$ cat config.mk
export PLATFORM = asap7
export DESIGN_NAME = vc_circular_buffer
export DESIGN_NICKNAME = d
export VERILOG_FILES = /design/src/rtl/noc_params.sv /design/src/rtl/vc_queue.sv /design/src/rtl/vc_circular_buffer.sv
export SDC_FILE = /design/constraint.sdc
export NUM_CORES = 1
export LEC_CHECK = 0
export BUFFER_PORTS_ARGS = -buffer_cell BUFx3_ASAP7_75t_R
export CORE_ASPECT_RATIO = 1.1
export CORE_MARGIN = 3
export CORE_UTILIZATION = 30
export CORNER = TC
export CTS_BUF_LIST = BUFx2_ASAP7_75t_R
export DETAILED_ROUTE_END_ITERATION = 6
export HOLD_SLACK_MARGIN = 2.0
export PLACE_DENSITY = 0.57
export SLEW_MARGIN = 20
export SYNTH_ARGS = -nofsm -noshare
export SYNTH_HDL_FRONTEND = slang
export SYNTH_SLANG_ARGS = --single-unit
$ cat constraint.sdc
# times in ps, capacitances in fF
create_clock -name clk -period 660 [get_ports clk]
set_clock_uncertainty 15 [all_clocks]
set_input_delay 132 -clock clk [delete_from_list [all_inputs] [get_ports clk]]
set_output_delay 132 -clock clk [all_outputs]
set_load 10 [all_outputs]
$ cat src/rtl/noc_params.sv
// Shared NoC parameters and flit format used by the router buffers.
package noc_params;
    localparam int VC_NUM    = 4;
    localparam int VC_SIZE   = $clog2(VC_NUM);
    localparam int DATA_SIZE = 16;

    typedef enum logic [1:0] {HEAD, BODY, TAIL, HEADTAIL} flit_label_t;

    typedef struct packed {
        flit_label_t          flit_label;
        logic [VC_SIZE-1:0]   vc_id;
        logic [DATA_SIZE-1:0] data;
    } flit_t;
endpackage

$ cat src/rtl/vc_queue.sv
// One virtual-channel ring buffer with occupancy, on/off hysteresis and sticky error flags.
module vc_queue
    import noc_params::*;
#(
    parameter int BUFFER_SIZE    = 8,
    parameter int PIPELINE_DEPTH = 5,
    parameter int ON_THRESHOLD   = BUFFER_SIZE - PIPELINE_DEPTH - 1
) (
    input  logic  clk,
    input  logic  rst,
    input  flit_t data,
    input  logic  write,
    input  logic  read,
    output flit_t head,
    output logic  is_full,
    output logic  is_empty,
    output logic  on_off,
    output logic  overflow,
    output logic  underflow
);
    localparam int PW = $clog2(BUFFER_SIZE);
    localparam int CW = PW + 1;
    localparam logic [CW-1:0] FULL_LVL = CW'(BUFFER_SIZE);
    localparam logic [CW-1:0] OFF_LVL  = CW'(BUFFER_SIZE - PIPELINE_DEPTH);
    localparam logic [CW-1:0] ON_LVL   = CW'(ON_THRESHOLD);

    flit_t          mem [BUFFER_SIZE];
    logic [PW-1:0]  rd_ptr, wr_ptr;
    logic [CW-1:0]  count, count_next;
    logic           do_read, do_write;

    assign is_empty = (count == '0);
    assign is_full  = (count == FULL_LVL);
    // A full queue still accepts a write when its head is popped in the same cycle.
    assign do_read  = read & ~is_empty;
    assign do_write = write & (~is_full | do_read);
    assign head     = mem[rd_ptr];

    always_comb begin
        count_next = count;
        if (do_write && !do_read)
            count_next = count + CW'(1);
        else if (!do_write && do_read)
            count_next = count - CW'(1);
    end

    always_ff @(posedge clk or negedge rst) begin
        if (!rst) begin
            rd_ptr    <= '0;
            wr_ptr    <= '0;
            count     <= '0;
            on_off    <= 1'b1;
            overflow  <= 1'b0;
            underflow <= 1'b0;
        end else begin
            count <= count_next;
            if (do_read)  rd_ptr <= rd_ptr + PW'(1);
            if (do_write) wr_ptr <= wr_ptr + PW'(1);
            if (write && !do_write) overflow  <= 1'b1;
            if (read && is_empty)   underflow <= 1'b1;
            // Drop early enough to absorb the flits already in the upstream pipeline.
            if (count_next >= OFF_LVL)
                on_off <= 1'b0;
            else if (count_next <= ON_LVL)
                on_off <= 1'b1;
        end
    end

    always_ff @(posedge clk) begin
        if (do_write) mem[wr_ptr] <= data;
    end
endmodule

$ cat src/rtl/vc_circular_buffer.sv
// Per-VC input buffer: steers writes/reads to VC_NUM ring queues and muxes the selected head.
module vc_circular_buffer
    import noc_params::*;
#(
    parameter int BUFFER_SIZE    = 8,
    parameter int PIPELINE_DEPTH = 5,
    parameter int ON_THRESHOLD   = BUFFER_SIZE - PIPELINE_DEPTH - 1
) (
    input  logic               clk,
    input  logic               rst,
    input  flit_t              data_i,
    input  logic               write_i,
    input  logic               read_i,
    input  logic [VC_SIZE-1:0] read_vc_i,
    output flit_t              data_o,
    output logic [VC_NUM-1:0]  is_full_o,
    output logic [VC_NUM-1:0]  is_empty_o,
    output logic [VC_NUM-1:0]  on_off_o,
    output logic [VC_NUM-1:0]  overflow_o,
    output logic [VC_NUM-1:0]  underflow_o
);
    flit_t head [VC_NUM];

    for (genvar v = 0; v < VC_NUM; v++) begin : g_vc
        logic write_v, read_v;
        assign write_v = write_i && (data_i.vc_id == VC_SIZE'(v));
        assign read_v  = read_i && (read_vc_i == VC_SIZE'(v));

        vc_queue #(
            .BUFFER_SIZE   (BUFFER_SIZE),
            .PIPELINE_DEPTH(PIPELINE_DEPTH),
            .ON_THRESHOLD  (ON_THRESHOLD)
        ) u_queue (
            .clk      (clk),
            .rst      (rst),
            .data     (data_i),
            .write    (write_v),
            .read     (read_v),
            .head     (head[v]),
            .is_full  (is_full_o[v]),
            .is_empty (is_empty_o[v]),
            .on_off   (on_off_o[v]),
            .overflow (overflow_o[v]),
            .underflow(underflow_o[v])
        );
    end

    assign data_o = head[read_vc_i];
endmodule
# Word level (Yosys, flattened, before mapping)
# Memory sizes are Yosys's and may differ from the RTL's.
# Cells that the tools add are included.
# classes
n_addsub	16
n_lt_le_gt_ge	9
eq_ne	10
n_mux	27
n_bitwise	21
reduce_logical	42
# op_table
operator	n
$bmux 20 s2	1
$mux 20	2
$mux 4	8
$add 3x1->3 const B	8
$logic_and 1x1->1	24
$add 4x1->4 const B	4
$eq 4x4->1 const B	4
$ge 4x2->1 const B	4
$le 4x2->1 const B	4
$logic_not 4->1	4
$mux 1	16
$sub 4x1->4 const B	4
$and 1x1->1	8
$eq 2x2->1 const B	4
$logic_not 1->1	8
$not 1->1	8
$reduce_bool 2->1	4
$eq 2x1->1 const B	2
$logic_not 2->1	2
$or 1x1->1	4
$ge 3x3->1 const B	1
$not 2->3	1
# totals
reg_bits	52
ramBits	640
input_bits	26
word_cells	153
mem_count	4
# memory_table
name	depth	word_bits	rd	rd_ports_with_merged_regs	wr	line	rtl
g_vc[0].u_queue.mem	8	20	1	0	1	vc_queue.sv:27	flit_t mem [BUFFER_SIZE];
g_vc[1].u_queue.mem	8	20	1	0	1	vc_queue.sv:27	
g_vc[2].u_queue.mem	8	20	1	0	1	vc_queue.sv:27	
g_vc[3].u_queue.mem	8	20	1	0	1	vc_queue.sv:27	

# Logic depth before layout (Yosys ltp)
# Gate-level depths: netlist of run 1.
# depth
word_depth	12
ltp_mapped	10
ltp_nobuf	5

# Modules after synthesis
# A second synthesis of run 1 with hierarchy kept.
# hier_totals
hier_cells	3992
area_unflattened_um2	506.582
# modules_own_cells
module	instances	cells_each	area_per_inst_um2	seq_area_each_um2
vc_queue (g_vc[1].u_queue ...)	3	962	121.991	51.584
vc_queue (g_vc[0].u_queue)	1	941	125.184	51.584
vc_circular_buffer	1	165	15.426	0.000

# Least setup slack after synthesis of run 1
# OpenSTA, ideal clock, no wires.
# synth_timing
path_type	input to output
start	in read_vc_i[0]
end	out data_o[14] in the netlist's numbering
t_arrival_ps	312.8
required_time_ps	513.0
slack_ps	200.2
cell_stages	6
path_buffers	2
path_cell_list	BUFx6f NOR2x1 BUFx2 OA21x2 OA211x2 OR3x1
# synth_lines
element	line	rtl
start, declared	vc_circular_buffer.sv:14	input logic [VC_SIZE-1:0] read_vc_i,
end, declared	vc_circular_buffer.sv:15	output flit_t data_o,

==> out/results.tsv, run 1 <==
stage	metric	value	unit
finish	drive_gt1_share	27.01	%
setup_path	startpoint_type	flip-flop	
synth	synth-xor-area-share	0.6967	%
clock_network	clkLatencyLatePin	138	ps
synth	yosys.area.top_type_share	38.60	%
place	hpwl	7.730	mm
synth	synthSimpleGateAreaFrac	18.77	%
floorplan	placementRows	155	
setup_path	worst-path-buf-inv	3	
setup_path	critPathSlowestCell	DFFASRHQNx1	
global_routing	grt_pass1_wl	17.93	mm
routing	avgViaCountPerCell	7.932	
routing	drt_iter0_markers	637	
synth	synth_cells	3827	
synth	yosysWarnings	1	
floorplan	dieArea	2130	µm²
global_routing	grt_max_degree	114	
global_routing	grt-ovfl-total	0	
timing	fmax	1.593	GHz
timing	max_slew_margin	32.05	%
routing	ant_nets	0	
synth	synthDistinctLibCells	38	
hold_path	holdCritPathClass	input port to async pin	
clock_network	clockBufferDepth	3	
setup_path	crit_type	flip-flop to output port	
clock_network	cts_tree	built	
synth	ys_seq_area_share	42.68	%
synth	synth_flop_cell	DFFHQNx1	
clock_network	cts-htree-levels	3	
place	pre_cts_slack	111.9	ps
setup_path	end_kind	output port	
global_routing	grt_usage	6.781	%
finish	synthToLayoutAreaGrowth	3.182	%
finish	layout.nets	3812	
setup_path	path_cells	BUFx6f, BUFx24, AND2x2, AO21x1, AOI22x1, AND3x2, OR3x1, BUFx6f	
setup_path	cpLargestDelayFamily	simple AND/OR/NAND/NOR gates	
setup_path	cp_max_fo	56	
routing	drc	0	
clock_network	cts_root_buffer	BUFx2	
synth	synth_adder_area_share	0	%
pwr	peakVddDrop	4.904	mV
synth	synthTopCellsByArea	DFFHQNx1 39%, AO21x1 11%, NAND2x1 6.1%	
routing	wl_per_cell	2.989	µm
place	io_buffers	65	
setup_path	cp.arrival	481	ps
place	gp_congestion	0.5597	
finish	diodes	0	
timing	fin_crit_sh	95.10	%
setup_path	worstPathRequired	513	ps
clock_network	cts_sinks	692	
synth	synth-compound-area-share	27.57	%
setup_path	cp_common_cell	BUFx6f	
pwr	power.density	12830	nW/µm²
synth	syn_avg_cell_area	0.1263	µm²
timing	tightest_slew	217.5	ps
floorplan	coreArea	1600	µm²
clock_network	path_clk_slew	28	ps
floorplan	start_util	30.22	%
synth	synth_comb_area_leader	compound AO/OA/AOI/OAI gates	
synth	synth_area	483.4	µm²
timing	rsz0062_at_grt	true	
outcome	status	completed	
synth	netlist.top_cell.by_area	DFFHQNx1	
timing	maxSlewViolCount	0	
synth	synthArstFlopShare	7.514	%
run	drv_cap	0	
place	dpl.cell_count	4022	
clock_network	numCtsBuffers	119	
floorplan	die_h	48.10	µm
synth	synth_seq_cells	692	
pwr	p_leak	405.8	nW
synth	synth_common_cells	640 x DFFHQNx1, 604 x AO21x1, 429 x INVx1	
setup_path	slowest_delay	64	ps
timing	finalCriticalPeriod	627.7	ps
routing	dr.pass1.iters	6	
floorplan	die_w	44.28	µm
routing	vias	33734	
global_routing	grt_pass1_vias	28553	
timing	finalSetupViolCount	0	
routing	routed_wl	12.71	mm
synth	yosysMostFrequentCell	DFFHQNx1	
floorplan	pin_count	66	
timing	finalHoldViolCount	0	
timing	setup_slack	32.33	ps
finish	final-instance-count-excl-fill	4253	
==> worst register-to-register path, stage delays in order, from the launching register on <==
cell and delay (ps):
DFFASRHQNx1 89, NAND2x1 20, OR3x1 45, OA211x2 66, BUFx3 80, NAND2x2 58
AO21x1 35
==> path summary, 6_finish.rpt <==
path,from,end,slack [ps],cells past startpoint
worst max-delay path,g_vc[0].u_queue.rd_ptr[0],data_o[5],32,8
worst min register to register,g_vc[1].u_queue.mem[6][16],g_vc[1].u_queue.mem[6][16],34,1
worst max register to register,g_vc[0].u_queue.count[1],g_vc[0].u_queue.mem[0][9],228,6
min in group clk,data_i[19],g_vc[1].u_queue.mem[3][19],31,2
max in group asynchronous,rst,g_vc[0].u_queue.on_off,504,5
worst min-delay path,rst,g_vc[1].u_queue.on_off,30,4
==> area by class of cell <==
type / count / area, µm²
well taps: 388 / 11.31
repair buffers: 155 / 17.50
multi-input cells: 2335 / 227.9
clock buffers: 186 / 13.56
tie cells: 52 / 2.274
flip-flops and latches: 692 / 206.3
inverters: 431 / 19.09
clock inverters: 14 / 0.9040
fillers: 7369 / 1101
==> state kept, by name (all words and copies together) (netlist names) <==
name	flops
g_vc.u_queue.underflow	4
g_vc.u_queue.mem	640
g_vc.u_queue.wr_ptr	12
g_vc.u_queue.on_off	4
g_vc.u_queue.rd_ptr	12
g_vc.u_queue.count	16
g_vc.u_queue.overflow	4
==> cells in the final DEF (no fill, tap or decap), types with 109 or more instances in the layout <==
cell	netlist	layout
OR3x1	110	109
NAND2x1	336	336
OA211x2	169	169
OA21x2	199	199
AOI21x1	164	164
AO21x1	604	604
BUFx2	287	191
DFFHQNx1	640	640
AND3x1	277	276
AND2x2	221	216
BUFx3	39	112
INVx1	429	423
==> repair_timing <==
item | in CTS | in global routing
pin swaps | 0 | 5
setup buffers | 7 | 13
resized for setup | 19 | 50
hold buffers | 4 | 0
endpoints found under the hold margin | 33 | 0
cloned | 0 | 8
endpoints found under the setup margin | 20 | 20
==> per-layer routing <==
layer	global-route usage (%)	wire length, µm
M4	1.740	1130
M2	15.95	5096
M5	1.301	252
M6	0	0
M7	0	0
M3	13.84	6230
==> kinds of logic (layout without fill, tap and decap cells) <==
family,count (synthesis),after routing
XOR/XNOR,21,21
other,1,52
AND/OR/NAND/NOR,1020,1020
buffers and inverters,799,786
flip-flops,692,692
AO/OA/AOI/OAI,1294,1294
==> per-stage QoR <==
| stage | total power [mW] | setup TNS (ps) | area [µm²] | utilization, % | hold slack (ps) |
|---|---|---|---|---|---|
| floorplan | 5.227 | 0 | 485.7 | - | 32.87 |
| finish | 6.400 | 0 | 498.8 | 31.18 | 30.11 |
| detailed placement | 5.598 | 0 | 478.0 | 29.87 | 34.30 |
| global placement | 5.592 | 0 | 478.0 | 29.87 | 34.12 |
| global route | 6.626 | -11.67 | 498.8 | 31.18 | 4.289 |
| CTS | 6.311 | -9.870 | 494.0 | 30.88 | 12.35 |
==> report_power, final <==
part	total (mW)	internal, mW	switching (mW)
Clock	0.740	0.283	0.457
Combinational	3.05	1.45	1.60
Sequential	2.61	2.24	0.369
(Power assumes the default switching activity.)
==> run 2, diff against run 1 <==
- REMOVE_ABC_BUFFERS: unset -> 1
==> out/results.tsv, run 2 (synthesis gave the netlist of run 1 again) <==
stage	metric	value	unit	change
timing	hold_ws	23.89	ps	-6.217 ps
setup_path	critPathSlowestCell	DFFASRHQNx1		
place	pre_cts_slack	109.7	ps	-2.166 ps
global_routing	busiest_layer	M2		
setup_path	end_kind	output port		
pwr	p_leak	405.9	nW	about the same
clock_network	cts-htree-levels	4		+1
setup_path	r2r_cells	6		unchanged
setup_path	r2r-end	g_vc[2].u_queue.mem[3][11]		
floorplan	die_h	48.10	µm	unchanged
global_routing	grt-ovfl-total	0		unchanged
timing	finalHoldViolCount	0		unchanged
pwr	power	6.397	mW	about the same
timing	finalCriticalPeriod	630.8	ps	+3.121 ps
finish	largest_register	g_vc.u_queue.mem		
timing	fin_crit_sh	95.57	%	+0.47 points
clock_network	cts_sinks	692		unchanged
routing	dr.pass1.iters	4		-2
routing	drc	0		unchanged
routing	ant_nets	0		unchanged
setup_path	slowest_delay	68	ps	+4 ps
finish	post-route-util	31.22	%	+0.047 points
place	hpwl	7.247	mm	-6.2%
global_routing	grt_use_m3	12.74	%	-1.1 points
global_routing	grt_pass1_vias	29035		+1.7%
clock_network	cts_root_buffer	BUFx2		
timing	max_slew_margin	28.67	%	-3.4 points
setup_path	cpLargestDelayFamily	buffers and inverters		
finish	reg_top3	g_vc.u_queue.mem (640), g_vc.u_queue.count (16)		
timing	maxSlewViolCount	0		unchanged
setup_path	worstPathRequired	513	ps	about the same
routing	drt_iter0_markers	752		+18%
setup_path	startpoint_type	flip-flop		
finish	design_area	499.6	µm²	+0.15%
timing	tightest_slew	228.3	ps	+10.82 ps
global_routing	m4_usage	1.822	%	+0.082 points
routing	vias	33590		-0.43%
finish	drive_gt1_share	27.39	%	+0.38 points
setup_path	crit_type	flip-flop to output port		
timing	setup_slack	29.21	ps	-3.121 ps
finish	synthToLayoutAreaGrowth	3.339	%	
pwr	peakVddDrop	6.060	mV	+24%
outcome	status	completed		
floorplan	dieArea	2130	µm²	unchanged
global_routing	grt_usage	6.686	%	-0.095 points
place	postPlaceCellArea	477.4	µm²	-0.12%
finish	diodes	0		unchanged
global_routing	grtUsagem2	16.48	%	+0.53 points
setup_path	reg2reg_slack	178	ps	-51 ps
floorplan	start_util	30.22	%	unchanged
finish	final_common_cell	DFFHQNx1		
routing	avgViaCountPerCell	7.861		-0.89%
floorplan	coreArea	1600	µm²	unchanged
place	gp_congestion	0.5500		-1.7%
timing	finalSetupViolCount	0		unchanged
clock_network	cts_tree	built		
clock_network	path_clk_slew	26	ps	-2 ps
pwr	power.density	12800	nW/µm²	-0.20%
clock_network	clockBufferDepth	3		unchanged
setup_path	path_cells	BUFx3, BUFx5, NAND2x1, OA211x2, OR3x1, AO33x2, OR3x1, BUFx3		
floorplan	placementRows	155		unchanged
place	io_buffers	65		unchanged
floorplan	die_w	44.28	µm	unchanged
finish	layout_common_cells	640 x DFFHQNx1, 604 x AO21x1, 423 x INVx1, 336 x NAND2x1, 277 x AND3x1		
run	drv_cap	0		unchanged
global_routing	grt_max_degree	113		-0.88%
hold_path	holdCritPathClass	input port to async pin		
routing	routed_wl	12.43	mm	-2.2%
clock_network	numCtsBuffers	130		+9.2%
routing	wl_per_cell	2.910	µm	-2.6%
setup_path	timing.rr.start	g_vc[2].u_queue.count[2]		
finish	layout.nets	3817		+0.13%
clock_network	clkLatencyLatePin	140	ps	+2 ps
timing	fmax	1.585	GHz	-0.49%
floorplan	pin_count	66		unchanged
setup_path	worst-path-buf-inv	3		unchanged
finish	largest_reg_flops	640		unchanged
global_routing	grt_pass1_wl	17.77	mm	-0.86%
setup_path	cp_max_fo	32		-43%
setup_path	cp.arrival	484	ps	+3 ps
[run 2: cell count changes in the layout (fill, tap and decap cells not counted), sizes merged]
cell,previous run,this run
INV,445,459
BUF,341,347
[run 2: how the worst max path moves through the flow]
stage	from	end	slack (ps)	depth (start not counted)
after floorplan	g_vc[0].u_queue.rd_ptr[0]	data_o[14]	-365	4
after global placement	read_vc_i[0]	data_o[13]	107	5
after detailed placement	read_vc_i[0]	data_o[13]	110	5
after CTS	g_vc[0].u_queue.rd_ptr[0]	data_o[1]	0.05	7
after global routing	g_vc[1].u_queue.rd_ptr[0]	data_o[17]	-1	8
final	g_vc[2].u_queue.rd_ptr[0]	data_o[11]	29	8
[run 2: layout make-up]
type	count	area [µm²]
clock buffers	198	14.43
clock inverters	28	1.779
fillers	7244	1100
inverters	431	19.04
multi-input cells	2335	227.8
flip-flops and latches	692	206.3
well taps	388	11.31
tie cells	52	2.274
repair buffers	149	16.61
[run 2: worst register-to-register path, stage by stage, from the launching register on]
cell         delay [ps]
DFFASRHQNx1          77
INVx1                28
OR3x1                46
OA211x2              71
BUFx10               65
NAND2x2             121
AO21x1               41
[run 2: through the flow]
| stage | std cells | TNS [ps] |
|---|---|---|
| after floorplan | 3510 | -7470 |
| after global placement | 4016 | 0 |
| after detailed placement | 4016 | 0 |
| after CTS | 4257 | 0 |
| after global routing | 4273 | -1.080 |
| final | 4273 | 0 |
[run 2: report_power, final]
part / leakage [nW] / total, mW / internal [mW] / switching, mW
Sequential: 154 / 2.61 / 2.24 / 0.367
Combinational: 237 / 3.00 / 1.44 / 1.56
Clock: 15.2 / 0.787 / 0.306 / 0.481
[run 2: repair_timing]
item / CTS / global route
endpoints found under the hold margin: 26 / 0
setup endpoints to repair: 20 / 20
gates cloned: 1 / 6
hold buffers: 1 / 0
pin swaps: 0 / 21
resized for setup: 19 / 42
setup buffers: 13 / 10
[run 2: metal layers]
layer	part of all wire (%)	up-vias	routed length, µm
M3	46	1673	5755
M7	0	-	0
M4	9.1	206	1127
M2	42	18992	5239
M1	-	12715	-
M6	0	2	0
M5	2.5	2	311
==> run 3, diff against run 2 <==
- CTS_BUF_LIST: BUFx2_ASAP7_75t_R -> unset
==> out/results.tsv, run 3 (synthesis gave the netlist of run 1 again) <==
stage	metric	value	unit	change
pwr	p_seq_share	40.9	%	about the same
place	pre_cts_slack	109.7	ps	unchanged
pwr	p_leak	406.5	nW	+0.15%
finish	diodes	0		unchanged
setup_path	end_kind	output port		
finish	largest_register	g_vc.u_queue.mem		
pwr	p_clk_share	14.5	%	+2.2 points
setup_path	startpoint_type	flip-flop		
routing	ant_nets	0		unchanged
run	drv_cap	0		unchanged
finish	post-route-util	30.92	%	-0.30 points
timing	finalCriticalPeriod	643.4	ps	+12.65 ps
routing	dr.pass1.iters	4		unchanged
pwr	peakVddDrop	6.281	mV	+3.6%
global_routing	busiest_layer	M2		
clock_network	cts_root_buffer	BUFx8		
routing	routed_wl	12.06	mm	-3.0%
pwr	p_int	4.089	mW	+2.5%
clock_network	path_clk_slew	17	ps	-8 ps
timing	max_slew_margin	27.71	%	-0.96 points
floorplan	die_h	48.10	µm	unchanged
global_routing	grt_pass1_wl	17.41	mm	-2.1%
timing	finalSetupViolCount	0		unchanged
floorplan	die_w	44.28	µm	unchanged
finish	synthToLayoutAreaGrowth	2.340	%	
place	postPlaceCellArea	477.4	µm²	unchanged
clock_network	cts_tree	built		
timing	tns	0	ps	unchanged
routing	wl_m3	5.659	mm	-1.7%
pwr	power.density	13040	nW/µm²	+1.8%
routing	wl_m4	869	µm	-23%
global_routing	grt_max_degree	113		unchanged
routing	m2_length	5.285	mm	+0.88%
place	gp_congestion	0.5500		unchanged
clock_network	clkLatencyLatePin	105	ps	-35 ps
routing	vias	32691		-2.7%
pwr	switching_share	36.62	%	-1.0 points
place	io_buffers	65		unchanged
global_routing	m4_usage	1.346	%	-0.48 points
pwr	combPwrFrac	44.6	%	-2.3 points
setup_path	cp.arrival	496	ps	+13 ps
clock_network	cts_sinks	692		unchanged
global_routing	grt_usage	6.512	%	-0.17 points
finish	drive_gt1_share	23.62	%	-3.8 points
place	hpwl	7.247	mm	unchanged
setup_path	worstPathRequired	513	ps	about the same
floorplan	start_util	30.22	%	unchanged
timing	fin_crit_sh	97.49	%	+1.9 points
clock_network	cts-htree-levels	2		-2
timing	finalHoldViolCount	0		unchanged
clock_network	clockBufferDepth	3		unchanged
global_routing	grtUsagem2	16.37	%	-0.11 points
timing	fmax	1.554	GHz	-2.0%
timing	rsz0062_at_grt	false		
outcome	status	completed		
clock_network	cts_hold_buf	0		-1
routing	avgViaCountPerCell	7.989		+1.6%
routing	drt_iter0_markers	681		-9.4%
setup_path	cp_max_fo	112		+250%
hold_path	holdCritPathClass	flip-flop to flip-flop		
timing	maxSlewViolCount	0		unchanged
floorplan	pin_count	66		unchanged
global_routing	grt-ovfl-total	0		unchanged
routing	wl_per_cell	2.946	µm	+1.2%
pwr	p_sw	2.363	mW	-1.9%
global_routing	grt_use_m3	12.75	%	+0.015 points
clock_network	numCtsBuffers	40		-69%
finish	final_common_cell	DFFHQNx1		
timing	setup_slack	16.56	ps	-12.65 ps
finish	layout.nets	3698		-3.1%
timing	tightest_slew	231.3	ps	+3.067 ps
finish	largest_reg_flops	640		unchanged
finish	reg_top3	g_vc.u_queue.mem (640), g_vc.u_queue.count (16)		
routing	drc	0		unchanged
setup_path	crit_type	flip-flop to output port		
floorplan	coreArea	1600	µm²	unchanged
floorplan	placementRows	155		unchanged
floorplan	dieArea	2130	µm²	unchanged
finish	design_area	494.8	µm²	-0.97%
finish	layout_common_cells	640 x DFFHQNx1, 604 x AO21x1, 427 x INVx1, 336 x NAND2x1, 277 x AND3x1		
global_routing	grt_pass1_vias	28100		-3.2%
## run 3: worst paths after layout
kind,start,endpoint,slack (ps),cells past startpoint
setup reg to reg,g_vc[2].u_queue.count[0],g_vc[2].u_queue.mem[3][3],185,6
setup / recovery,g_vc[3].u_queue.rd_ptr[0],data_o[17],17,7
min in group asynchronous,rst,g_vc[3].u_queue.overflow,46,1
hold reg to reg,g_vc[1].u_queue.mem[2][17],g_vc[1].u_queue.mem[2][17],35,1
max in group asynchronous,rst,g_vc[2].u_queue.on_off,497,1
hold / removal,g_vc[1].u_queue.mem[2][17],g_vc[1].u_queue.mem[2][17],35,1
## run 3: per-layer routing
layer	vias up	share of wire [%]
M1	12415	-
M2	18776	44
M6	4	0
M3	1366	47
M5	4	2.0
M4	126	7.2
M7	-	0.0083
## run 3: repair_timing
action                                  in CTS  in global routing
setup buffers                                0                  2
endpoints found under the setup margin       0                 11
resized for setup                            0                  1
## run 3: power by group through the flow
stage	Clock [mW]	Sequential, mW	Combinational [mW]
floorplan	0	2.79	2.34
global placement	0	2.68	2.86
detailed placement	0	2.69	2.87
CTS	0.948	2.64	2.88
global route	0.985	2.67	3.01
finish	0.938	2.64	2.88
## run 3: cell type report
cell class | instances | area, µm²
Fill cell | 7103 | 1105
Timing Repair Buffer | 120 | 11.34
Clock buffer | 60 | 14.61
Clock inverter | 14 | 2.537
Multi-Input combinational cell | 2335 | 227.4
Tie cell | 52 | 2.274
Sequential cell | 692 | 206.3
Inverter | 431 | 18.92
Tap cell | 388 | 11.31
## run 3: worst max-delay path, stage by stage, from the launching register on
cell and delay, ps:
DFFASRHQNx1 67, BUFx6f 62, NAND2x1 17, OA211x2 42, OR3x1 35, AO33x2 47
OR3x1 36, BUFx3 33
## run 3: metrics by stage
step	hold WS [ps]	total power [mW]	instances
CTS	34.67	6.467	4090
global placement	34.34	5.544	4016
finish	34.50	6.452	4092
detailed placement	34.37	5.553	4016
global route	35.57	6.668	4092
floorplan	32.87	5.129	3510
